**src/rtl/mem_port_arbiter_if.sv**
```systemverilog
// rtl/mem_port_arbiter_if.sv - requester and memory handshake bundle for mem_port_arbiter
interface mem_port_arbiter_if #(
  parameter int ADDR_W = 32,
  parameter int DATA_W = 32
);
  logic              if_req_i;
  logic [ADDR_W-1:0] if_addr_i;
  logic [DATA_W-1:0] if_rdata_o;
  logic              if_done_o;
  logic              d_req_i;
  logic              d_we_i;
  logic [ADDR_W-1:0] d_addr_i;
  logic [DATA_W-1:0] d_wdata_i;
  logic [DATA_W-1:0] d_rdata_o;
  logic              d_done_o;
  logic              mem_req_o;
  logic              mem_we_o;
  logic [ADDR_W-1:0] mem_addr_o;
  logic [DATA_W-1:0] mem_wdata_o;
  logic [DATA_W-1:0] mem_rdata_i;
  logic              mem_ack_i;
  logic              stall_o;

  modport slave (
    input  if_req_i, if_addr_i, d_req_i, d_we_i, d_addr_i, d_wdata_i, mem_rdata_i, mem_ack_i,
    output if_rdata_o, if_done_o, d_rdata_o, d_done_o, mem_req_o, mem_we_o, mem_addr_o,
           mem_wdata_o, stall_o
  );

  modport master (
    output if_req_i, if_addr_i, d_req_i, d_we_i, d_addr_i, d_wdata_i, mem_rdata_i, mem_ack_i,
    input  if_rdata_o, if_done_o, d_rdata_o, d_done_o, mem_req_o, mem_we_o, mem_addr_o,
           mem_wdata_o, stall_o
  );
endinterface

```
**src/rtl/mem_port_arbiter.sv**
```systemverilog
// rtl/mem_port_arbiter.sv - shares one variable-latency memory between fetch and data stages
module mem_port_arbiter #(
  parameter int ADDR_W     = 32,
  parameter int DATA_W     = 32,
  parameter int STARVE_MAX = 4
) (
  input logic                clk_i,
  input logic                rst_i,
  mem_port_arbiter_if.slave  bus
);

  localparam logic [3:0] SMAX = 4'(STARVE_MAX);

  typedef enum logic [2:0] {
    IDLE,
    BUSY_I,
    BUSY_D,
    RESP_I,
    RESP_D
  } state_t;

  state_t            state_q, state_d;
  logic              mem_req_q, mem_req_d;
  logic              mem_we_q, mem_we_d;
  logic [ADDR_W-1:0] mem_addr_q, mem_addr_d;
  logic [DATA_W-1:0] mem_wdata_q, mem_wdata_d;
  logic              if_done_q, if_done_d;
  logic              d_done_q, d_done_d;
  logic [DATA_W-1:0] if_rdata_q, if_rdata_d;
  logic [DATA_W-1:0] d_rdata_q, d_rdata_d;
  logic [3:0]        starve_q, starve_d;

  always_ff @(posedge clk_i) begin
    if (rst_i) begin
      state_q     <= IDLE;
      mem_req_q   <= 1'b0;
      mem_we_q    <= 1'b0;
      mem_addr_q  <= '0;
      mem_wdata_q <= '0;
      if_done_q   <= 1'b0;
      d_done_q    <= 1'b0;
      if_rdata_q  <= '0;
      d_rdata_q   <= '0;
      starve_q    <= 4'd0;
    end else begin
      state_q     <= state_d;
      mem_req_q   <= mem_req_d;
      mem_we_q    <= mem_we_d;
      mem_addr_q  <= mem_addr_d;
      mem_wdata_q <= mem_wdata_d;
      if_done_q   <= if_done_d;
      d_done_q    <= d_done_d;
      if_rdata_q  <= if_rdata_d;
      d_rdata_q   <= d_rdata_d;
      starve_q    <= starve_d;
    end
  end

  always_comb begin
    state_d     = state_q;
    mem_req_d   = mem_req_q;
    mem_we_d    = mem_we_q;
    mem_addr_d  = mem_addr_q;
    mem_wdata_d = mem_wdata_q;
    if_done_d   = 1'b0;
    d_done_d    = 1'b0;
    if_rdata_d  = if_rdata_q;
    d_rdata_d   = d_rdata_q;
    starve_d    = starve_q;

    case (state_q)
      IDLE: begin
        // Data wins unless a waiting fetch has already been passed over SMAX times.
        if (bus.d_req_i && (!bus.if_req_i || (starve_q < SMAX))) begin
          state_d     = BUSY_D;
          mem_req_d   = 1'b1;
          mem_we_d    = bus.d_we_i;
          mem_addr_d  = {bus.d_addr_i[ADDR_W-1:2], 2'b00};
          mem_wdata_d = bus.d_we_i ? bus.d_wdata_i : '0;
          starve_d    = bus.if_req_i ? (starve_q + 4'd1) : 4'd0;
        end else if (bus.if_req_i) begin
          state_d     = BUSY_I;
          mem_req_d   = 1'b1;
          mem_we_d    = 1'b0;
          mem_addr_d  = {bus.if_addr_i[ADDR_W-1:2], 2'b00};
          mem_wdata_d = '0;
          starve_d    = 4'd0;
        end
      end
      BUSY_I: begin
        if (bus.mem_ack_i) begin
          state_d    = RESP_I;
          mem_req_d  = 1'b0;
          if_done_d  = 1'b1;
          if_rdata_d = bus.mem_rdata_i;
        end
      end
      BUSY_D: begin
        if (bus.mem_ack_i) begin
          state_d   = RESP_D;
          mem_req_d = 1'b0;
          d_done_d  = 1'b1;
          if (!mem_we_q) begin
            d_rdata_d = bus.mem_rdata_i;
          end
        end
      end
      RESP_I, RESP_D: begin
        state_d = IDLE;
      end
      default: begin
        state_d   = IDLE;
        mem_req_d = 1'b0;
      end
    endcase
  end

  assign bus.mem_req_o   = mem_req_q;
  assign bus.mem_we_o    = mem_we_q;
  assign bus.mem_addr_o  = mem_addr_q;
  assign bus.mem_wdata_o = mem_wdata_q;
  assign bus.if_done_o   = if_done_q;
  assign bus.d_done_o    = d_done_q;
  assign bus.if_rdata_o  = if_rdata_q;
  assign bus.d_rdata_o   = d_rdata_q;

  // Done masks its own request so the pipeline advances in the completion cycle.
  assign bus.stall_o = (bus.if_req_i & ~if_done_q) | (bus.d_req_i & ~d_done_q);

endmodule

```
**src/flat_wrapper.sv**
```systemverilog
// flat-port wrapper written by rule: the top's interface ports become plain ports
module mem_port_arbiter_flat 
#(
  parameter int ADDR_W     = 32,
  parameter int DATA_W     = 32,
  parameter int STARVE_MAX = 4
)
  (clk_i, rst_i, bus_if_req_i, bus_if_addr_i, bus_d_req_i, bus_d_we_i, bus_d_addr_i, bus_d_wdata_i, bus_mem_rdata_i, bus_mem_ack_i, bus_if_rdata_o, bus_if_done_o, bus_d_rdata_o, bus_d_done_o, bus_mem_req_o, bus_mem_we_o, bus_mem_addr_o, bus_mem_wdata_o, bus_stall_o);
  mem_port_arbiter_if #(.ADDR_W(ADDR_W), .DATA_W(DATA_W)) bus_i ();
  input logic clk_i;
  input logic rst_i;
  input wire logic [$bits(bus_i.if_req_i)-1:0] bus_if_req_i;
  input wire logic [$bits(bus_i.if_addr_i)-1:0] bus_if_addr_i;
  input wire logic [$bits(bus_i.d_req_i)-1:0] bus_d_req_i;
  input wire logic [$bits(bus_i.d_we_i)-1:0] bus_d_we_i;
  input wire logic [$bits(bus_i.d_addr_i)-1:0] bus_d_addr_i;
  input wire logic [$bits(bus_i.d_wdata_i)-1:0] bus_d_wdata_i;
  input wire logic [$bits(bus_i.mem_rdata_i)-1:0] bus_mem_rdata_i;
  input wire logic [$bits(bus_i.mem_ack_i)-1:0] bus_mem_ack_i;
  output wire logic [$bits(bus_i.if_rdata_o)-1:0] bus_if_rdata_o;
  output wire logic [$bits(bus_i.if_done_o)-1:0] bus_if_done_o;
  output wire logic [$bits(bus_i.d_rdata_o)-1:0] bus_d_rdata_o;
  output wire logic [$bits(bus_i.d_done_o)-1:0] bus_d_done_o;
  output wire logic [$bits(bus_i.mem_req_o)-1:0] bus_mem_req_o;
  output wire logic [$bits(bus_i.mem_we_o)-1:0] bus_mem_we_o;
  output wire logic [$bits(bus_i.mem_addr_o)-1:0] bus_mem_addr_o;
  output wire logic [$bits(bus_i.mem_wdata_o)-1:0] bus_mem_wdata_o;
  output wire logic [$bits(bus_i.stall_o)-1:0] bus_stall_o;
  assign bus_i.if_req_i = bus_if_req_i;
  assign bus_i.if_addr_i = bus_if_addr_i;
  assign bus_i.d_req_i = bus_d_req_i;
  assign bus_i.d_we_i = bus_d_we_i;
  assign bus_i.d_addr_i = bus_d_addr_i;
  assign bus_i.d_wdata_i = bus_d_wdata_i;
  assign bus_i.mem_rdata_i = bus_mem_rdata_i;
  assign bus_i.mem_ack_i = bus_mem_ack_i;
  assign bus_if_rdata_o = bus_i.if_rdata_o;
  assign bus_if_done_o = bus_i.if_done_o;
  assign bus_d_rdata_o = bus_i.d_rdata_o;
  assign bus_d_done_o = bus_i.d_done_o;
  assign bus_mem_req_o = bus_i.mem_req_o;
  assign bus_mem_we_o = bus_i.mem_we_o;
  assign bus_mem_addr_o = bus_i.mem_addr_o;
  assign bus_mem_wdata_o = bus_i.mem_wdata_o;
  assign bus_stall_o = bus_i.stall_o;
  mem_port_arbiter #(.ADDR_W(ADDR_W), .DATA_W(DATA_W), .STARVE_MAX(STARVE_MAX)) u_core (.clk_i(clk_i), .rst_i(rst_i), .bus(bus_i));
endmodule
```
**config.mk**
```make
export PLATFORM = ihp-sg13g2
export DESIGN_NAME = mem_port_arbiter_flat
export DESIGN_NICKNAME = d
export VERILOG_FILES = /design/src/rtl/mem_port_arbiter_if.sv /design/src/rtl/mem_port_arbiter.sv /design/src/flat_wrapper.sv
export SDC_FILE = /design/constraint.sdc
export NUM_CORES = 1
export LEC_CHECK = 0
export BUFFER_PORTS_ARGS = -buffer_cell sg13g2_buf_2
export CELL_PAD_IN_SITES_DETAIL_PLACEMENT = 0
export CELL_PAD_IN_SITES_GLOBAL_PLACEMENT = 2
export CORE_ASPECT_RATIO = 2
export CORE_MARGIN = 24
export CORE_UTILIZATION = 34
export CTS_CLUSTER_DIAMETER = 200
export DETAILED_ROUTE_END_ITERATION = 12
export PLACE_DENSITY = 0.91
export SETUP_SLACK_MARGIN = 0.2
export SYNTH_ARGS = -nofsm -noshare
export SYNTH_HDL_FRONTEND = slang
export SYNTH_SLANG_ARGS = --single-unit
```
**constraint.sdc**
```tcl
create_clock -name clk_i -period 1.6 [get_ports clk_i]
set_input_delay 0.32 -clock clk_i [delete_from_list [all_inputs] [get_ports clk_i]]
set_output_delay 0.32 -clock clk_i [all_outputs]
set_load 0.02 [all_outputs]
```
**ihp-sg13g2_excerpts/config.mk**
```make
# Excerpt of ihp-sg13g2/config.mk
# A value set with ?= is a default, which the design's own settings replace.
export DONT_USE_CELLS += \
sg13g2_lgcp_1 \
sg13g2_sighold \
sg13g2_slgcp_1 \
sg13g2_dfrbp_2
export IO_PLACER_V ?= Metal2
export IO_PLACER_H ?= Metal3
export CORE_MARGIN ?= 17.5
export PLACE_DENSITY ?= 0.65
export MIN_ROUTING_LAYER    ?= Metal2
export MAX_ROUTING_LAYER    ?= Metal5
```
**ihp-sg13g2_excerpts/tech.lef**
```lef
# Excerpt of ihp-sg13g2/lef/sg13g2_tech.lef
LAYER Metal1
  TYPE ROUTING ;
  DIRECTION HORIZONTAL ;
  PITCH 0.42 ;
  WIDTH 0.16 ;
END Metal1
LAYER Metal2
  TYPE ROUTING ;
  DIRECTION VERTICAL ;
  PITCH 0.48 ;
  WIDTH 0.20 ;
END Metal2
LAYER Metal3
  TYPE ROUTING ;
  DIRECTION HORIZONTAL ;
  PITCH 0.42 ;
  WIDTH 0.20 ;
END Metal3
LAYER Metal4
  TYPE ROUTING ;
  DIRECTION VERTICAL ;
  PITCH 0.48 ;
  WIDTH 0.20 ;
END Metal4
LAYER Metal5
  TYPE ROUTING ;
  DIRECTION HORIZONTAL ;
  PITCH 0.42 ;
  WIDTH 0.20 ;
END Metal5
# Excerpt of ihp-sg13g2/lef/sg13g2_stdcell.lef
SITE CoreSite
  CLASS CORE ;
  SIZE 0.48 BY 3.78 ;
END CoreSite
```
**ihp-sg13g2_excerpts/setRC.tcl**
```tcl
# Excerpt of ihp-sg13g2/setRC.tcl
# Resistance in kohm and capacitance in pF, per um of wire. Final timing uses extracted values instead.
set_layer_rc -layer Metal2 -resistance 2.53519E-03 -capacitance 1.69121E-04
set_layer_rc -layer Metal3 -resistance 1.54329E-03 -capacitance 1.82832E-04
set_layer_rc -layer Metal4 -resistance 6.31424E-04 -capacitance 1.66454E-04
set_layer_rc -layer Metal5 -resistance 6.84051E-04 -capacitance 8.57431E-05
set_wire_rc -signal -resistance 2.07259E-03 -capacitance 1.73072E-04
set_wire_rc -clock -resistance 2.48603E-03 -capacitance 1.44812E-04
```
**ihp-sg13g2_excerpts/cells.lib**
```liberty
/* An excerpt, not the whole library; the values are those that the flow read. Cells: for some kinds
   of gate, the type with the most instances after synthesis of the first run. It also covers part
   of the worst setup path after layout of the first run. Some of that path's arcs have their delay
   table, with only the index points near the path's slews and loads. Everything else is left out.
   */
/* ihp-sg13g2/lib/sg13g2_stdcell_typ_1p20V_25C.lib */
library (sg13g2_stdcell_typ_1p20V_25C) {
  delay_model : table_lookup;
  capacitive_load_unit (1,pf);
  leakage_power_unit : "1pW";
  time_unit : "1ns";
  voltage_unit : "1V";
  nom_temperature : 25;
  nom_voltage : 1.2;
  operating_conditions (sg13g2_stdcell_typ_1p20V_25C) {
    process : 1;
    temperature : 25;
    voltage : 1.2;
  }
  lu_table_template (TIMING_DELAY_7x7ds1) {
    variable_1 : input_net_transition;
    variable_2 : total_output_net_capacitance;
  }
  cell (sg13g2_a21oi_1) {
    area : 9.072;
    cell_leakage_power : 114.477;
    pin (Y) {
      direction : "output";
      function : "!((A1*A2)+B1)";
      timing () {
        related_pin : "A2";
        timing_sense : negative_unate;
        timing_type : combinational;
        cell_fall (TIMING_DELAY_7x7ds1) {
          index_1 ("0.0186, 0.0966");
          index_2 ("0.001, 0.0234, 0.039");
          values ( \
            "0.0437264, 0.138243, 0.202253", \
            "0.0725252, 0.175583, 0.240124" \
          );
        }
      }
    }
    pin (A1) {
      direction : "input";
      capacitance : 0.00301392;
      rise_capacitance : 0.00298592;
      fall_capacitance : 0.00304192;
    }
    pin (A2) {
      direction : "input";
      capacitance : 0.00304949;
      rise_capacitance : 0.00309582;
      fall_capacitance : 0.00300316;
    }
    pin (B1) {
      direction : "input";
      capacitance : 0.00287829;
      rise_capacitance : 0.0029488;
      fall_capacitance : 0.00280779;
    }
  }
  cell (sg13g2_and3_1) {
    area : 12.7008;
    cell_leakage_power : 146.662;
    pin (X) {
      direction : "output";
      function : "(A*B*C)";
    }
    pin (A) {
      direction : "input";
      capacitance : 0.00253572;
      rise_capacitance : 0.0025286;
      fall_capacitance : 0.00254283;
    }
    pin (B) {
      direction : "input";
      capacitance : 0.00251441;
      rise_capacitance : 0.00255653;
      fall_capacitance : 0.00247229;
    }
    pin (C) {
      direction : "input";
      capacitance : 0.00252248;
      rise_capacitance : 0.00257661;
      fall_capacitance : 0.00246835;
    }
  }
  cell (sg13g2_buf_1) {
    area : 7.2576;
    pin (X) {
      direction : "output";
      function : "A";
      timing () {
        related_pin : "A";
        timing_sense : positive_unate;
        timing_type : combinational;
        cell_rise (TIMING_DELAY_7x7ds1) {
          index_1 ("0.0186, 0.0966, 0.174");
          index_2 ("0.0234, 0.039");
          values ( \
            "0.115315, 0.158891", \
            "0.149228, 0.192875", \
            "0.170779, 0.214343" \
          );
        }
      }
    }
    pin (A) {
      direction : "input";
      capacitance : 0.00226339;
      rise_capacitance : 0.00229273;
      fall_capacitance : 0.00223405;
    }
  }
  cell (sg13g2_buf_8) {
    area : 23.5872;
    pin (X) {
      direction : "output";
      function : "A";
      timing () {
        related_pin : "A";
        timing_sense : positive_unate;
        timing_type : combinational;
        cell_rise (TIMING_DELAY_7x7ds1) {
          index_1 ("0.0186, 0.0966, 0.174");
          index_2 ("0.001, 0.1872");
          values ( \
            "0.0558704, 0.128711", \
            "0.0936785, 0.167695", \
            "0.118276, 0.194256" \
          );
        }
      }
    }
    pin (A) {
      direction : "input";
      capacitance : 0.00856578;
      rise_capacitance : 0.00870885;
      fall_capacitance : 0.00842272;
    }
  }
  cell (sg13g2_dfrbpq_1) {
    area : 48.9888;
    cell_leakage_power : 510.516;
    pin (Q) {
      direction : "output";
      function : "IQ";
      timing () {
        related_pin : "CLK";
        timing_sense : non_unate;
        timing_type : rising_edge;
        cell_fall (TIMING_DELAY_7x7ds1) {
          index_1 ("0.0186, 0.0966");
          index_2 ("0.001, 0.0234, 0.039");
          values ( \
            "0.154285, 0.209118, 0.243731", \
            "0.191894, 0.246853, 0.281603" \
          );
        }
      }
    }
    pin (CLK) {
      direction : "input";
      capacitance : 0.00276968;
      rise_capacitance : 0.00296935;
      fall_capacitance : 0.00253673;
    }
    pin (D) {
      direction : "input";
      capacitance : 0.00141962;
      rise_capacitance : 0.00140953;
      fall_capacitance : 0.00142972;
    }
    pin (RESET_B) {
      direction : "input";
      capacitance : 0.00508666;
      rise_capacitance : 0.00509659;
      fall_capacitance : 0.00507838;
    }
    ff (IQ,IQN) {
      clear : "RESET_B'";
      clocked_on : "CLK";
      next_state : "D";
    }
  }
  cell (sg13g2_nand2_1) {
    area : 7.2576;
    cell_leakage_power : 81.2456;
    pin (Y) {
      direction : "output";
      function : "!(A*B)";
    }
    pin (A) {
      direction : "input";
      capacitance : 0.00288593;
      rise_capacitance : 0.00292764;
      fall_capacitance : 0.00284422;
    }
    pin (B) {
      direction : "input";
      capacitance : 0.00297812;
      rise_capacitance : 0.00309603;
      fall_capacitance : 0.0028602;
    }
  }
  cell (sg13g2_nand2b_1) {
    area : 9.072;
    pin (Y) {
      direction : "output";
      function : "!(!A_N*B)";
      timing () {
        related_pin : "A_N";
        timing_sense : positive_unate;
        timing_type : combinational;
        cell_rise (TIMING_DELAY_7x7ds1) {
          index_1 ("0.0186, 0.0966, 0.174");
          index_2 ("0.001, 0.0234, 0.039");
          values ( \
            "0.0520899, 0.117563, 0.161084", \
            "0.0854411, 0.151485, 0.195193", \
            "0.106475, 0.173123, 0.216762" \
          );
        }
      }
    }
    pin (A_N) {
      direction : "input";
      capacitance : 0.00224218;
      rise_capacitance : 0.0022721;
      fall_capacitance : 0.00221226;
    }
    pin (B) {
      direction : "input";
      capacitance : 0.00302537;
      rise_capacitance : 0.00314371;
      fall_capacitance : 0.00290704;
    }
  }
  cell (sg13g2_nor3_2) {
    area : 16.3296;
    pin (Y) {
      direction : "output";
      function : "!(A+B+C)";
      timing () {
        related_pin : "B";
        timing_sense : negative_unate;
        timing_type : combinational;
        cell_rise (TIMING_DELAY_7x7ds1) {
          index_1 ("0.0186, 0.0966, 0.174");
          index_2 ("0.001, 0.0468, 0.078");
          values ( \
            "0.0646975, 0.269395, 0.406645", \
            "0.0892436, 0.298488, 0.43628", \
            "0.103805, 0.324675, 0.46273" \
          );
        }
      }
    }
    pin (A) {
      direction : "input";
      capacitance : 0.00575969;
      rise_capacitance : 0.00569391;
      fall_capacitance : 0.00582547;
    }
    pin (B) {
      direction : "input";
      capacitance : 0.0057518;
      rise_capacitance : 0.00575015;
      fall_capacitance : 0.00575344;
    }
    pin (C) {
      direction : "input";
      capacitance : 0.00557185;
      rise_capacitance : 0.00574315;
      fall_capacitance : 0.00540054;
    }
  }
  cell (sg13g2_o21ai_1) {
    area : 9.072;
    cell_leakage_power : 126.64;
    pin (Y) {
      direction : "output";
      function : "!((A1+A2)*B1)";
    }
    pin (A1) {
      direction : "input";
      capacitance : 0.00337155;
      rise_capacitance : 0.00346418;
      fall_capacitance : 0.00327892;
    }
    pin (A2) {
      direction : "input";
      capacitance : 0.0033406;
      rise_capacitance : 0.00352754;
      fall_capacitance : 0.00315366;
    }
    pin (B1) {
      direction : "input";
      capacitance : 0.00320963;
      rise_capacitance : 0.00329962;
      fall_capacitance : 0.00311964;
    }
  }
  cell (sg13g2_or2_2) {
    area : 10.8864;
    pin (X) {
      direction : "output";
      function : "(A+B)";
      timing () {
        related_pin : "A";
        timing_sense : positive_unate;
        timing_type : combinational;
        cell_fall (TIMING_DELAY_7x7ds1) {
          index_1 ("0.0966, 0.174");
          index_2 ("0.001, 0.0468, 0.078");
          values ( \
            "0.151225, 0.230196, 0.268125", \
            "0.174911, 0.254961, 0.293035" \
          );
        }
      }
    }
    pin (A) {
      direction : "input";
      capacitance : 0.00245609;
      rise_capacitance : 0.00244437;
      fall_capacitance : 0.00246782;
    }
    pin (B) {
      direction : "input";
      capacitance : 0.00228363;
      rise_capacitance : 0.00233603;
      fall_capacitance : 0.00223122;
    }
  }
}
```
Word level (Yosys, flattened, before mapping) --
Index checks and enable logic that the tools add are counted.
Storage, ports and cells: input port bits 134, memory bits (read-only) 0, bits in latches 0, memory bits (writable) 0, register bits 139, output and inout bits 133, word-level logic and storage cells 63, memories 0
Cells by class: multiply operators 0, shift operators 0, order comparisons 1, reductions and logical operators 14, bitwise operators 9, divide/modulo/power cells 0, muxes and demuxes 20, add/sub/neg operators 1, equality and inequality tests 8
Operator list (count):
- 32-bit two-way mux | 5
- 3-bit two-way mux | 4
- 4-bit two-way mux | 3
- 3-bit one-hot mux with 3 select lines | 1
- 3-bit AND reduction | 3
- 2-bit OR reduction | 4
- 3-bit by 2-bit == test with 1-bit output (second input constant) | 2
- 1-bit two-way mux | 6
- 1-bit inverter | 6
- 4-bit by 1-bit adder with 4-bit output (second input constant) | 1
- 4-bit by 3-bit < comparator with 1-bit output (second input constant) | 1
- 2-bit != test (second input constant) | 2
- 2-bit AND reduction | 2
- 3-bit by 1-bit == test with 1-bit output (second input constant) | 1
- 3-bit == test (second input constant) | 1
- 3-bit logical NOT | 1
- 3-bit by 2-bit != test with 1-bit output (second input constant) | 1
- 1-bit one-hot mux with 3 select lines | 1
- 1-bit bitwise AND | 2
- 2-bit by 1-bit != test with 1-bit output (second input constant) | 1
- 2-bit nonzero test | 1
- 1-bit logical AND | 1
- 1-bit logical NOT | 1
- 1-bit logical OR | 1
- 1-bit bitwise OR | 1

Longest topological paths before layout --
Gate-level depths: netlist of the first run.
depth after elaboration 5, depth in mapped cells 8, gate-level depth less buffers 4

Least setup slack after synthesis of the first run --
OpenSTA, ideal clock, no wires.
path kind input-to-reg, start point input bus_if_req_i, end point register u_core.mem_wdata_q[1] (netlist: u_core.bus.mem_wdata_o[1]), path buffers 3, required time 1.474 ns, arrival time 0.909 ns, cell stages on the path 7, slack 0.565 ns, setup time 0.126 ns, path through nand2_1 buf_2 and3_1 buf_4 buf_2 nand3_1 a21oi_1
On the way: word-level cells in the longest chain between the ends 5, elaborated cells between the ends (all ways) 6, those cells by class 1 x mux; 5 x reduce/logical
RTL lines:
- start: declaration | line flat_wrapper.sv:12 | input wire logic [$bits(bus_i.if_req_i)-1:0] bus_if_req_i;
- 1-bit logical NOT | line mem_port_arbiter.sv:74 | if (bus.d_req_i && (!bus.if_req_i || (starve_q < SMAX))) begin
- 1-bit logical OR | line mem_port_arbiter.sv:74
- 1-bit logical AND | line mem_port_arbiter.sv:74
- 2-bit nonzero test (no source line)
- 2-bit AND reduction (no source line)
- end signal: assignment | line mem_port_arbiter.sv:50 | mem_wdata_q <= mem_wdata_d;
- end: declaration | line mem_port_arbiter.sv:26 | logic [DATA_W-1:0] mem_wdata_q, mem_wdata_d;
Several ways; a longest one is shown, not always the timed one. A chain may end at the register's enable or synchronous reset.

Final worst setup path of the first run --
start point register u_core.state_q[2], end point register u_core.d_rdata_q[11] (netlist: u_core.bus.d_rdata_o[11])
On the way: word-level cells in the longest chain between the ends 2
RTL lines:
- start: declaration | line mem_port_arbiter.sv:22 | state_t state_q, state_d;
- start signal: assignment | line mem_port_arbiter.sv:46 | state_q <= state_d;
- 3-bit by 2-bit == test with 1-bit output | line mem_port_arbiter.sv:71 | case (state_q)
- 3-bit AND reduction (no source line)
- end signal: assignment | line mem_port_arbiter.sv:54 | d_rdata_q <= d_rdata_d;
- end: declaration | line mem_port_arbiter.sv:30 | logic [DATA_W-1:0] d_rdata_q, d_rdata_d;
Every way passes these cells.

Use of the excerpt's cells after synthesis of the first run --
Instances and area:
- a21oi_1 | count 162, total area 1469.7 sq um
- dfrbpq_1 | count 136, total area 6662.5 sq um
- nand2_1 | count 116, total area 841.9 sq um
- o21ai_1 | count 35, total area 317.5 sq um
- nand2b_1 | count 34, total area 308.4 sq um
- and3_1 | count 31, total area 393.7 sq um
- buf_1 | count 26, total area 188.7 sq um
- buf_8 | count 17, total area 401.0 sq um
- nor3_2 | count 3, total area 49.0 sq um
- other types (19) | count 108, total area 1094.0 sq um
- all cells | count 668, total area 11726.4 sq um

Slew, load and delay along the final worst setup path of the first run --
Extracted parasitics: loads include the wires, and delays are computed at the effective capacitance, not at the whole load.
Start of the path: path kind reg-to-reg, launch clock arrival 0.3770 ns
Arc by arc:
- dfrbpq_1 | timing arc CLK -> Q, edge in and out rise -> fall, wire delay to the input 0.0000 ns, input slew 0.0227 ns, output load 0.0373 pF, arc delay 0.2414 ns
- or2_2 | timing arc A -> X, edge in and out fall -> fall, wire delay to the input 0.0005 ns, input slew 0.1196 ns, output load 0.0297 pF, arc delay 0.2079 ns
- nor3_2 | timing arc B -> Y, edge in and out fall -> rise, wire delay to the input 0.0002 ns, input slew 0.0733 ns, output load 0.0102 pF, arc delay 0.1234 ns
- buf_8 | timing arc A -> X, edge in and out rise -> rise, wire delay to the input 0.0001 ns, input slew 0.1077 ns, output load 0.0489 pF, arc delay 0.1157 ns
- buf_1 | timing arc A -> X, edge in and out rise -> rise, wire delay to the input 0.0012 ns, input slew 0.0397 ns, output load 0.0247 pF, arc delay 0.1281 ns
- buf_1 | timing arc A -> X, edge in and out rise -> rise, wire delay to the input 0.0002 ns, input slew 0.1069 ns, output load 0.0244 pF, arc delay 0.1546 ns
- nand2b_1 | timing arc A_N -> Y, edge in and out rise -> rise, wire delay to the input 0.0003 ns, input slew 0.1058 ns, output load 0.0041 pF, arc delay 0.0972 ns
- a21oi_1 | timing arc A2 -> Y, edge in and out rise -> fall, wire delay to the input 0.0000 ns, input slew 0.0348 ns, output load 0.0033 pF, arc delay 0.0595 ns
At the end point: arrival time 1.5072 ns, required time 1.8430 ns, slack 0.3359 ns

==> summary.txt, run 1 <==
Die X: 179.3 um
Slew @ Worst Pin: 0.2971 ns
Yosys top cell area share: 56.82%
clock latency on the worst-skew pair: 0.38 ns
input/output buffers: 260
register area share after synthesis: 56.82%
commonest non-fill, non-tap cell in the layout: buf_2
run status: finished with violations
row count: 68
crit path kind: reg2reg
Antenna Nets Post-Route: 0
Syn. warnings: 1
most frequent cells in the layout: buf_2 (278), a21oi_1 (162), dfrbpq_1 (136), tiehi (136), nand2_1 (116)
most used cell, CP: buf_1
relative slew slack: 88.15%
area of the multi-input gates: 4142 um2
Tcrit/Tclk final: 79.01%
failing checks: max-fanout violations
initial drt markers: 185
DR WL/cell: 26.78 um
DRC violations left: 0
pin count of the biggest net entering global routing: 17
H-tree Lvls: 5
CTS Sinks: 136
drt pass-1 iters: 4
DP Worst Slack: 0.2251 ns
f_max: 791.1 MHz
critical-path cell with the highest stage delay: dfrbpq_1
TritonCTS clock tree: done
hold_ws: 0.1182 ns
cell type with the largest total area after synthesis: dfrbpq_1
first-pass GRT wire length: 45.66 mm
critical-path cell list: or2_2 > nor3_2 > buf_8 > buf_1 > buf_1 > nand2b_1 > a21oi_1
Setup TNS: 0 ns
Tapcell Cnt: 0
Period minus WS final: 1.264 ns
Lkg Pwr: 1151 nW
vias per cell: 5.031
placer congestion estimate: 0.5500
hold_buf cts: 0
peak fanout along the critical path: 7
Die Area: 55700 um2
final worst slack: 0.3359 ns
CP max stage delay: 0.24 ns
antenna fix cells: 0
final setup vio count: 0
post-route cell area: 16610 um2
Slew Viols, Final: 0
initial core utilization: 34.81%
CP delay by family, top: simple AND/OR/NAND/NOR gates
max-fanout violation count: 1
Final #Nets: 1287
routed vias: 5831
syn_area_per_cell: 17.55 um2
top cells by area, synth: dfrbpq_1 (57%), a21oi_1 (13%), nand2_1 (7.2%), buf_8 (3.4%), and3_1 (3.4%)
global-route usage over all layers: 7.446%
Mapped Cells: 668
Die Y: 310.6 um
Clock Pin Slew Worst Setup and Hold Paths: 0.03 ns
critical path data required time: 1.84 ns
CP endpoint kind: flip-flop
Buffers & Inverters on Critical Path: 3
post-DP HPWL: 25.57 mm
Pwr per Cell Area: 650.1 nW/um2
drt total wl: 31.04 mm
VDD IR max: 12330 uV
MaxCap Viol Count: 0
GRT overflow: 0
FF+latch area: 6662 um2
cell area after synthesis: 11730 um2
final hold violation count: 0
Fillers: 2068
FF+latch count, synth: 136
post-synth cell types: 28
CORE AREA: 33680 um2
Cell Area, Placed: 15030 um2
worst min path class: in2reg
startpoint types: flip-flop
vias in the first global route: 6338
share of cells above drive strength 1: 30.80%
IO Pins: 267
Num CTS Buffers: 49
clk buf depth: 3
unrepaired setup endpoints after global routing: no
Area Growth Syn to Fin: 41.64%
Critical Path AT: 1.51 ns
worst-case clock skew: 0.01944 ns
initial antenna violation count: 0
CTS root buffer: buf_8
[final cells by class]
class                      count  share of cell area (%)
clock buffer                  49                   9.056
inverter                       8                  0.2622
sequential                   136                   40.11
clock inverter                 8                  0.2622
tie                          138                   6.030
timing repair buffer         363                   19.34
multi-input combinational    457                   24.94
[registers in the layout (all words and copies together) (netlist names), 3 cells and up]
| signal | cells |
|---|---|
| u_core.state_q | 3 |
| u_core.starve_q | 3 |
| u_core.bus.mem_wdata_o | 32 |
| u_core.bus.mem_addr_o | 30 |
| u_core.bus.d_rdata_o | 32 |
| u_core.bus.if_rdata_o | 32 |
[synth_stat cells]
| master | instances |
|---|---|
| a22oi_1 | 1 |
| nand3_1 | 32 |
| nor3_1 | 2 |
| nand2_1 | 116 |
| nor3_2 | 3 |
| and3_1 | 31 |
| nand3b_1 | 1 |
| buf_4 | 14 |
| o21ai_1 | 35 |
| dfrbpq_1 | 136 |
| tielo | 1 |
| nor4_1 | 4 |
| or2_1 | 2 |
| buf_2 | 8 |
| buf_1 | 26 |
| nand2_2 | 20 |
| a221oi_1 | 1 |
| a21oi_1 | 162 |
| nand4_1 | 3 |
| tiehi | 1 |
| nand2b_1 | 34 |
| buf_8 | 17 |
| a21o_1 | 1 |
| xor2_1 | 1 |
| inv_1 | 8 |
| nor2b_2 | 1 |
| nor2_1 | 6 |
| mux2_1 | 1 |
[per-stage QoR]
stage,util (%),power (mW),instances
3_3_place_gp,44.63,6.570,1101
4_1_cts,49.22,10.86,1158
2_1_floorplan,-,6.098,804
3_5_place_dp,44.63,6.589,1101
5_1_grt,49.31,11.24,1159
6_report,49.31,10.80,1159
[final timing paths]
path,startpoint,to,slack (ns),cells past startpoint
setup / recovery,u_core.state_q[2],u_core.bus.d_rdata_o[11],0.34,7
hold / removal,bus_mem_rdata_i[2],u_core.bus.d_rdata_o[2],0.12,3
setup reg to reg,u_core.state_q[2],u_core.bus.d_rdata_o[11],0.34,7
hold reg to reg,u_core.bus.mem_wdata_o[4],u_core.bus.mem_wdata_o[4],0.29,2
[power by group]
| group | internal (mW) | switching (mW) |
|---|---|---|
| combinational | 0.576 | 0.834 |
| sequential | 5.03 | 0.112 |
| clock | 2.98 | 1.27 |
[worst register-to-register path: cells and delay by family (launching register included)]
kind / cells / stage delay [ns]
DFF: 1 / 0.24
AOI/OAI and AO/OA: 1 / 0.06
buffers and inverters: 3 / 0.40
and+or+nand+nor: 3 / 0.43
[routing by layer]
metal | up-vias | wire length, um | track usage (%) | share of wire [%]
Metal2 | 2563 | 16000 | 18.02 | 52
Metal1 | 3217 | - | - | -
Metal4 | 0 | 261 | 0 | 0.84
Metal3 | 51 | 14770 | 12.26 | 48
Metal5 | - | 0 | 0 | 0
[cell families after synthesis]
logic type | Yosys count | synth area share (%)
multiplexers | 1 | 0.1547
AND/OR/NAND/NOR | 255 | 19.46
XOR/XNOR | 1 | 0.1238
buffers and inverters | 73 | 7.752
AO/OA/AOI/OAI | 200 | 15.57
other | 2 | 0.1238
flip-flops | 136 | 56.82
[timing repair]
item	in CTS	in global routing
gates resized for setup	0	3
setup buffers	0	1
setup endpoints to repair	0	18
(Power assumes the default switching activity.)
==> inputs of run 2 (changes only) <==
--- a/config.mk
+++ b/config.mk
@@ -10,10 +10,10 @@
 export CELL_PAD_IN_SITES_GLOBAL_PLACEMENT = 2
 export CORE_ASPECT_RATIO = 2
 export CORE_MARGIN = 24
-export CORE_UTILIZATION = 34
+export CORE_UTILIZATION = 29
 export CTS_CLUSTER_DIAMETER = 200
 export DETAILED_ROUTE_END_ITERATION = 12
-export PLACE_DENSITY = 0.91
+export PLACE_DENSITY = 0.83
 export SETUP_SLACK_MARGIN = 0.2
 export SYNTH_ARGS = -nofsm -noshare
 export SYNTH_HDL_FRONTEND = slang
==> constraint.sdc (replaced) <==
create_clock -name clk_i -period 1.1 [get_ports clk_i]
set_input_delay 0.22 -clock clk_i [delete_from_list [all_inputs] [get_ports clk_i]]
set_output_delay 0.22 -clock clk_i [all_outputs]
set_load 0.02 [all_outputs]
==> run 2 against run 1 <==
  * The run still ends with max-fanout violations unresolved
  * Count of clock-buffer cells in the layout unchanged
  * Final area is 19% higher
  * First-iteration DRC count is 23% higher
  * Setup slack lost 0.27 ns
  * Flip-flop and latch count is the same
  * Maximum frequency grew 22%
  * Via count increased by 3.2%
  * Core utilization is 0.27 points higher
  * Sequential share of layout area fell by 6.2 points
  * Die area up 13%
  * Critical endpoint unchanged
==> summary.txt, run 2 (synthesized netlist as in run 1, its figures left out) <==
CP delay by family, top: buffers and inverters
Antenna Nets Post-Route: 0 (unchanged)
CTS root buffer: buf_16
peak fanout along the critical path: 8 (+1)
Slew Viols, Final: 0 (unchanged)
Lkg Pwr: 1427 nW (+24%)
Tapcell Cnt: 0 (unchanged)
Slew @ Worst Pin: 0.2105 ns (-0.08660 ns)
f_max: 963.5 MHz (+22%)
max-fanout violation count: 1 (unchanged)
Metal4 routed WL: 275 um (+5.4%)
commonest non-fill, non-tap cell in the layout: buf_2
worst min path class: in2reg
VDD IR max: 15310 uV (+24%)
FF+latch area: 6673 um2 (+0.16%)
crit path kind: reg2reg
drt total wl: 32.77 mm (+5.6%)
post-DP HPWL: 25.80 mm (+0.89%)
area of the multi-input gates: 4492 um2 (+8.5%)
unrepaired setup endpoints after global routing: yes
Area Growth Syn to Fin: 68.05%
most used cell, CP: buf_2
routed vias: 6019 (+3.2%)
most frequent cells in the layout: buf_2 (275), tiehi (136), a21oi_1 (130), dfrbpq_1 (130)
Die Area: 63220 um2 (+13%)
Fillers: 2311 (+12%)
DR WL/cell: 27.24 um (+1.7%)
TritonCTS clock tree: done
relative slew slack: 91.61% (+3.5 points)
clock latency on the worst-skew pair: 0.29 ns (-0.09 ns)
pin count of the biggest net entering global routing: 17 (unchanged)
fin util: 49.58% (+0.27 points)
failing checks: max-fanout violations
DRC violations left: 0 (unchanged)
CTS Sinks: 136 (unchanged)
hold_buf cts: 0 (unchanged)
initial drt markers: 228 (+23%)
input/output buffers: 260 (unchanged)
IO Pins: 267 (unchanged)
Max Used Layer: Metal4
placer congestion estimate: 0.5660 (+2.9%)
critical-path cell list: buf_2 > or2_1 > nor3_2 > buf_8 > buf_16 > buf_2 > nand2_2 > a21oi_2
Clock Pin Slew Worst Setup and Hold Paths: 0.02 ns (about the same)
Buffers & Inverters on Critical Path: 4 (+1)
MaxCap Viol Count: 0 (unchanged)
GRT overflow: 0 (unchanged)
vias in the first global route: 6498 (+2.5%)
critical-path cell with the highest stage delay: dfrbpq_2
startpoint types: flip-flop
row count: 74 (+8.8%)
Period minus WS final: 1.038 ns (-0.2263 ns)
initial core utilization: 29.51% (-5.3 points)
final hold violation count: 0 (unchanged)
first-pass GRT wire length: 48.06 mm (+5.3%)
CP max stage delay: 0.19 ns (-0.05 ns)
Pwr per Cell Area: 986.8 nW/um2 (+52%)
run status: finished with violations
initial antenna violation count: 0 (unchanged)
antenna fix cells: 0 (unchanged)
Metal2 wire length: 17.65 mm (+10%)
Die Y: 332.4 um (+7.0%)
Critical Path AT: 1.20 ns (-0.31 ns)
critical path data required time: 1.26 ns (-0.58 ns)
worst-case clock skew: 0.008399 ns (-0.01105 ns)
hold_ws: 0.1038 ns (-0.01440 ns)
Num CTS Buffers: 49 (unchanged)
share of cells above drive strength 1: 41.90% (+11 points)
clk buf depth: 3 (unchanged)
final setup vio count: 0 (unchanged)
Tcrit/Tclk final: 94.35% (+15 points)
vias per cell: 5.003 (-0.55%)
CP endpoint kind: flip-flop
Metal3 WL post-DR: 14.85 mm (+0.51%)
drt pass-1 iters: 4 (unchanged)
H-tree Lvls: 5 (unchanged)
global-route usage over all layers: 6.904% (-0.54 points)
Overall Power: 19.45 mW (+80%)
CORE AREA: 39740 um2 (+18%)
Die X: 190.2 um (+6.1%)
Final #Nets: 1331 (+3.4%)
## run 2: cell types whose count changed in the layout (fill, tap and decap cells not counted), moves of 5 or more
cell / previous run / this run
buf_1: 80 / 59
a21oi_1: 162 / 130
nand2_2: 20 / 59
buf_8: 37 / 42
buf_16: 16 / 77
dfrbpq_2: 0 / 6
a21oi_2: 0 / 32
nand2_1: 116 / 77
dfrbpq_1: 136 / 130
## run 2: path summary, 6_finish.rpt
| kind | cells after the start | end | startpoint | slack, ns |
|---|---|---|---|---|
| hold reg to reg | 2 | u_core.bus.if_rdata_o[12] | u_core.bus.if_rdata_o[12] | 0.29 |
| setup / recovery | 8 | u_core.bus.d_rdata_o[11] | u_core.state_q[2] | 0.06 |
| setup reg to reg | 8 | u_core.bus.d_rdata_o[11] | u_core.state_q[2] | 0.06 |
| hold / removal | 3 | u_core.bus.mem_wdata_o[28] | bus_d_wdata_i[28] | 0.10 |
## run 2: layout make-up
cell class / instances / share of cell area (%)
clock buffer: 49 / 11.28
clock inverter: 8 / 0.2210
inverter: 8 / 0.2302
multi-input combinational: 457 / 22.80
sequential: 136 / 33.86
tie: 138 / 5.082
timing repair buffer: 407 / 26.53
## run 2: timing repair
item,in CTS,in global routing
cloned,0,0
setup buffers,22,14
setup endpoints to repair,133,137
pin swaps,79,59
gates resized for setup,126,54
## run 2: per-layer routing
metal / global-route usage, % / vias to the layer above
Metal4: 0 / 0
Metal1: - / 3320
Metal3: 11.02 / 43
Metal2: 17.20 / 2656
Metal5: 0 / -
## run 2: report_power, final
group          total, mW  internal (mW)  switching (mW)
Clock               8.66           6.46            2.20
Sequential          7.50           7.33           0.164
Combinational       3.29           1.83            1.46
Total               19.4           15.6            3.82
## run 2: tightest hold or removal path: cells and delay by family
family / cells / cell delay [ns]
buf+inv: 1 / 0.06
simple gates: 1 / 0.03
compound gates: 1 / 0.05
## run 2: through the flow
stage | setup WS [ns] | std cells | setup TNS (ns) | cell area (um2)
floorplan | 0.1536 | 804 | 0 | 12840
global placement | -0.06013 | 1110 | -1.355 | 15720
detailed placement | -0.05672 | 1110 | -1.208 | 15720
CTS | 0.07913 | 1189 | 0 | 19110
global route | 0.02295 | 1203 | 0 | 19710
finish | 0.06217 | 1203 | 0 | 19710
==> inputs of run 3 (changes only) <==
--- a/config.mk
+++ b/config.mk
@@ -5,7 +5,7 @@
 export SDC_FILE = /design/constraint.sdc
 export NUM_CORES = 1
 export LEC_CHECK = 0
-export BUFFER_PORTS_ARGS = -buffer_cell sg13g2_buf_2
+export BUFFER_PORTS_ARGS = -buffer_cell sg13g2_buf_4
 export CELL_PAD_IN_SITES_DETAIL_PLACEMENT = 0
 export CELL_PAD_IN_SITES_GLOBAL_PLACEMENT = 2
 export CORE_ASPECT_RATIO = 2
==> run 3 against run 2 <==
  * Critical endpoint is now u_core.bus.mem_addr_o[3]
  * Flip-flop and latch count unchanged
  * Wire length is 2.1% higher
  * Core utilization grew 4.3 points
  * Die area did not move
  * Critical path depth is the same
  * Largest power group unchanged
  * Register-to-register slack got worse by 0.03 ns
  * Cell count is 0.75% higher
  * Sequential share of layout area is 2.7 points lower
  * Clock power is essentially flat
  * Final area grew 8.6%
  * The run still ends with max-fanout violations unresolved
  * Setup slack lost 0.029 ns
  * Critical path type unchanged
  * Sequential power barely moved
==> summary.txt, run 3 (synthesized netlist as in run 1, its figures left out) <==
run status: finished with violations
failing checks: max-fanout violations
DR WL/cell: 27.60 um (+1.3%)
first-pass GRT wire length: 48.42 mm (+0.75%)
CP max stage delay: 0.20 ns (about the same)
f_max: 937.4 MHz (-2.7%)
VDD IR max: 9782 uV (-36%)
fin util: 53.85% (+4.3 points)
CP delay by family, top: buffers and inverters
initial core utilization: 29.51% (unchanged)
Tcrit/Tclk final: 96.98% (+2.6 points)
peak fanout along the critical path: 8 (unchanged)
initial drt markers: 210 (-7.9%)
global-route usage over all layers: 7.018% (+0.11 points)
initial antenna violation count: 0 (unchanged)
CP endpoint kind: flip-flop
unrepaired setup endpoints after global routing: yes
most frequent cells in the layout: buf_4 (260), a21oi_1 (139), tiehi (136)
CTS root buffer: buf_16
antenna fix cells: 0 (unchanged)
CTS Sinks: 136 (unchanged)
Final #Nets: 1340 (+0.68%)
drt pass-1 iters: 4 (unchanged)
max-fanout violation count: 1 (unchanged)
Slew @ Worst Pin: 0.2095 ns (-0.0009310 ns)
Clock Pin Slew Worst Setup and Hold Paths: 0.02 ns (about the same)
Area Growth Syn to Fin: 82.50%
pin count of the biggest net entering global routing: 17 (unchanged)
final setup vio count: 0 (unchanged)
critical-path cell list: nor3_2 > nor2b_2 > buf_8 > buf_16 > buf_16 > buf_16 > o21ai_1 > a21oi_1
final hold violation count: 0 (unchanged)
Period minus WS final: 1.067 ns (+0.02892 ns)
DP Worst Slack: -0.1308 ns (-0.07412 ns)
MaxCap Viol Count: 0 (unchanged)
H-tree Lvls: 5 (unchanged)
Die Y: 332.4 um (unchanged)
GRT overflow: 0 (unchanged)
clock latency on the worst-skew pair: 0.29 ns (about the same)
Tapcell Cnt: 0 (unchanged)
commonest non-fill, non-tap cell in the layout: buf_4
Pwr per Cell Area: 942.3 nW/um2 (-4.5%)
row count: 74 (unchanged)
startpoint types: flip-flop
IO Pins: 267 (unchanged)
routed vias: 5985 (-0.56%)
input/output buffers: 260 (unchanged)
vias in the first global route: 6358 (-2.2%)
final worst slack: 0.03325 ns (-0.02892 ns)
clk buf depth: 3 (unchanged)
TritonCTS clock tree: done
hold_ws: 0.09986 ns (-0.003959 ns)
Critical Path AT: 1.22 ns (+0.02 ns)
relative slew slack: 91.64% (about the same)
post-DP HPWL: 26.38 mm (+2.3%)
worst min path class: in2reg
vias per cell: 4.938 (-1.3%)
Slew Viols, Final: 0 (unchanged)
share of cells above drive strength 1: 40.18% (-1.7 points)
CORE AREA: 39740 um2 (unchanged)
Num CTS Buffers: 49 (unchanged)
critical-path cell with the highest stage delay: dfrbpq_2
Die X: 190.2 um (unchanged)
reg-to-reg slack, setup: 0.03 ns (-0.03 ns)
worst-case clock skew: 0.009488 ns (+0.001090 ns)
most used cell, CP: buf_16
hold_buf cts: 0 (unchanged)
Antenna Nets Post-Route: 0 (unchanged)
Die Area: 63220 um2 (unchanged)
crit path kind: reg2reg
DRC violations left: 0 (unchanged)
Buffers & Inverters on Critical Path: 4 (unchanged)
placer congestion estimate: 0.5577 (-1.5%)
critical path data required time: 1.26 ns (about the same)
drt total wl: 33.45 mm (+2.1%)
Lkg Pwr: 1372 nW (-3.9%)
run 3: what timing repair did:
item / CTS / global route
pin swaps: 45 / 68
setup buffers: 31 / 17
resized for setup: 111 / 74
endpoints found under the setup margin: 134 / 139
run 3: stage by stage:
step	setup TNS [ns]	instance area (um2)	power, mW	std cells
floorplan	0	12840	8.970	804
global placement	-0.1572	16940	10.09	1106
detailed placement	-0.7185	16950	10.12	1107
CTS	0	20580	19.76	1195
global route	-0.7949	21400	20.83	1212
finish	0	21400	20.17	1212
run 3: where the power goes:
group | switching (mW) | total, mW | internal (mW)
Sequential | 0.175 | 7.51 | 7.33
Combinational | 1.53 | 3.99 | 2.46
Clock | 2.20 | 8.67 | 6.46
run 3: final timing paths:
| kind | cells after the start | from | to |
|---|---|---|---|
| setup reg to reg | 8 | u_core.state_q[2] | u_core.bus.mem_addr_o[3] |
| setup / recovery | 8 | u_core.state_q[2] | u_core.bus.mem_addr_o[3] |
| hold reg to reg | 2 | u_core.bus.mem_wdata_o[27] | u_core.bus.mem_wdata_o[27] |
| hold / removal | 3 | bus_mem_rdata_i[4] | u_core.bus.d_rdata_o[4] |
run 3: routing by layer:
| layer | GRT usage, % | wire length (um) |
|---|---|---|
| Metal2 | 16.87 | 17520 |
| Metal4 | 0 | 469 |
| Metal3 | 11.68 | 15450 |
| Metal5 | 0 | 0 |
run 3: tightest hold or removal path: stages:
cell	delay (ns)
buf_4	0.06
nand2_2	0.03
a21oi_1	0.05
run 3: cell type report:
class	count	area, um2
fill	2201	18340
timing repair buffer	416	7020
sequential	136	6672
multi-input combinational	457	4394
clock buffer	49	2223
tie	138	1002
inverter	8	47.17
clock inverter	8	43.55
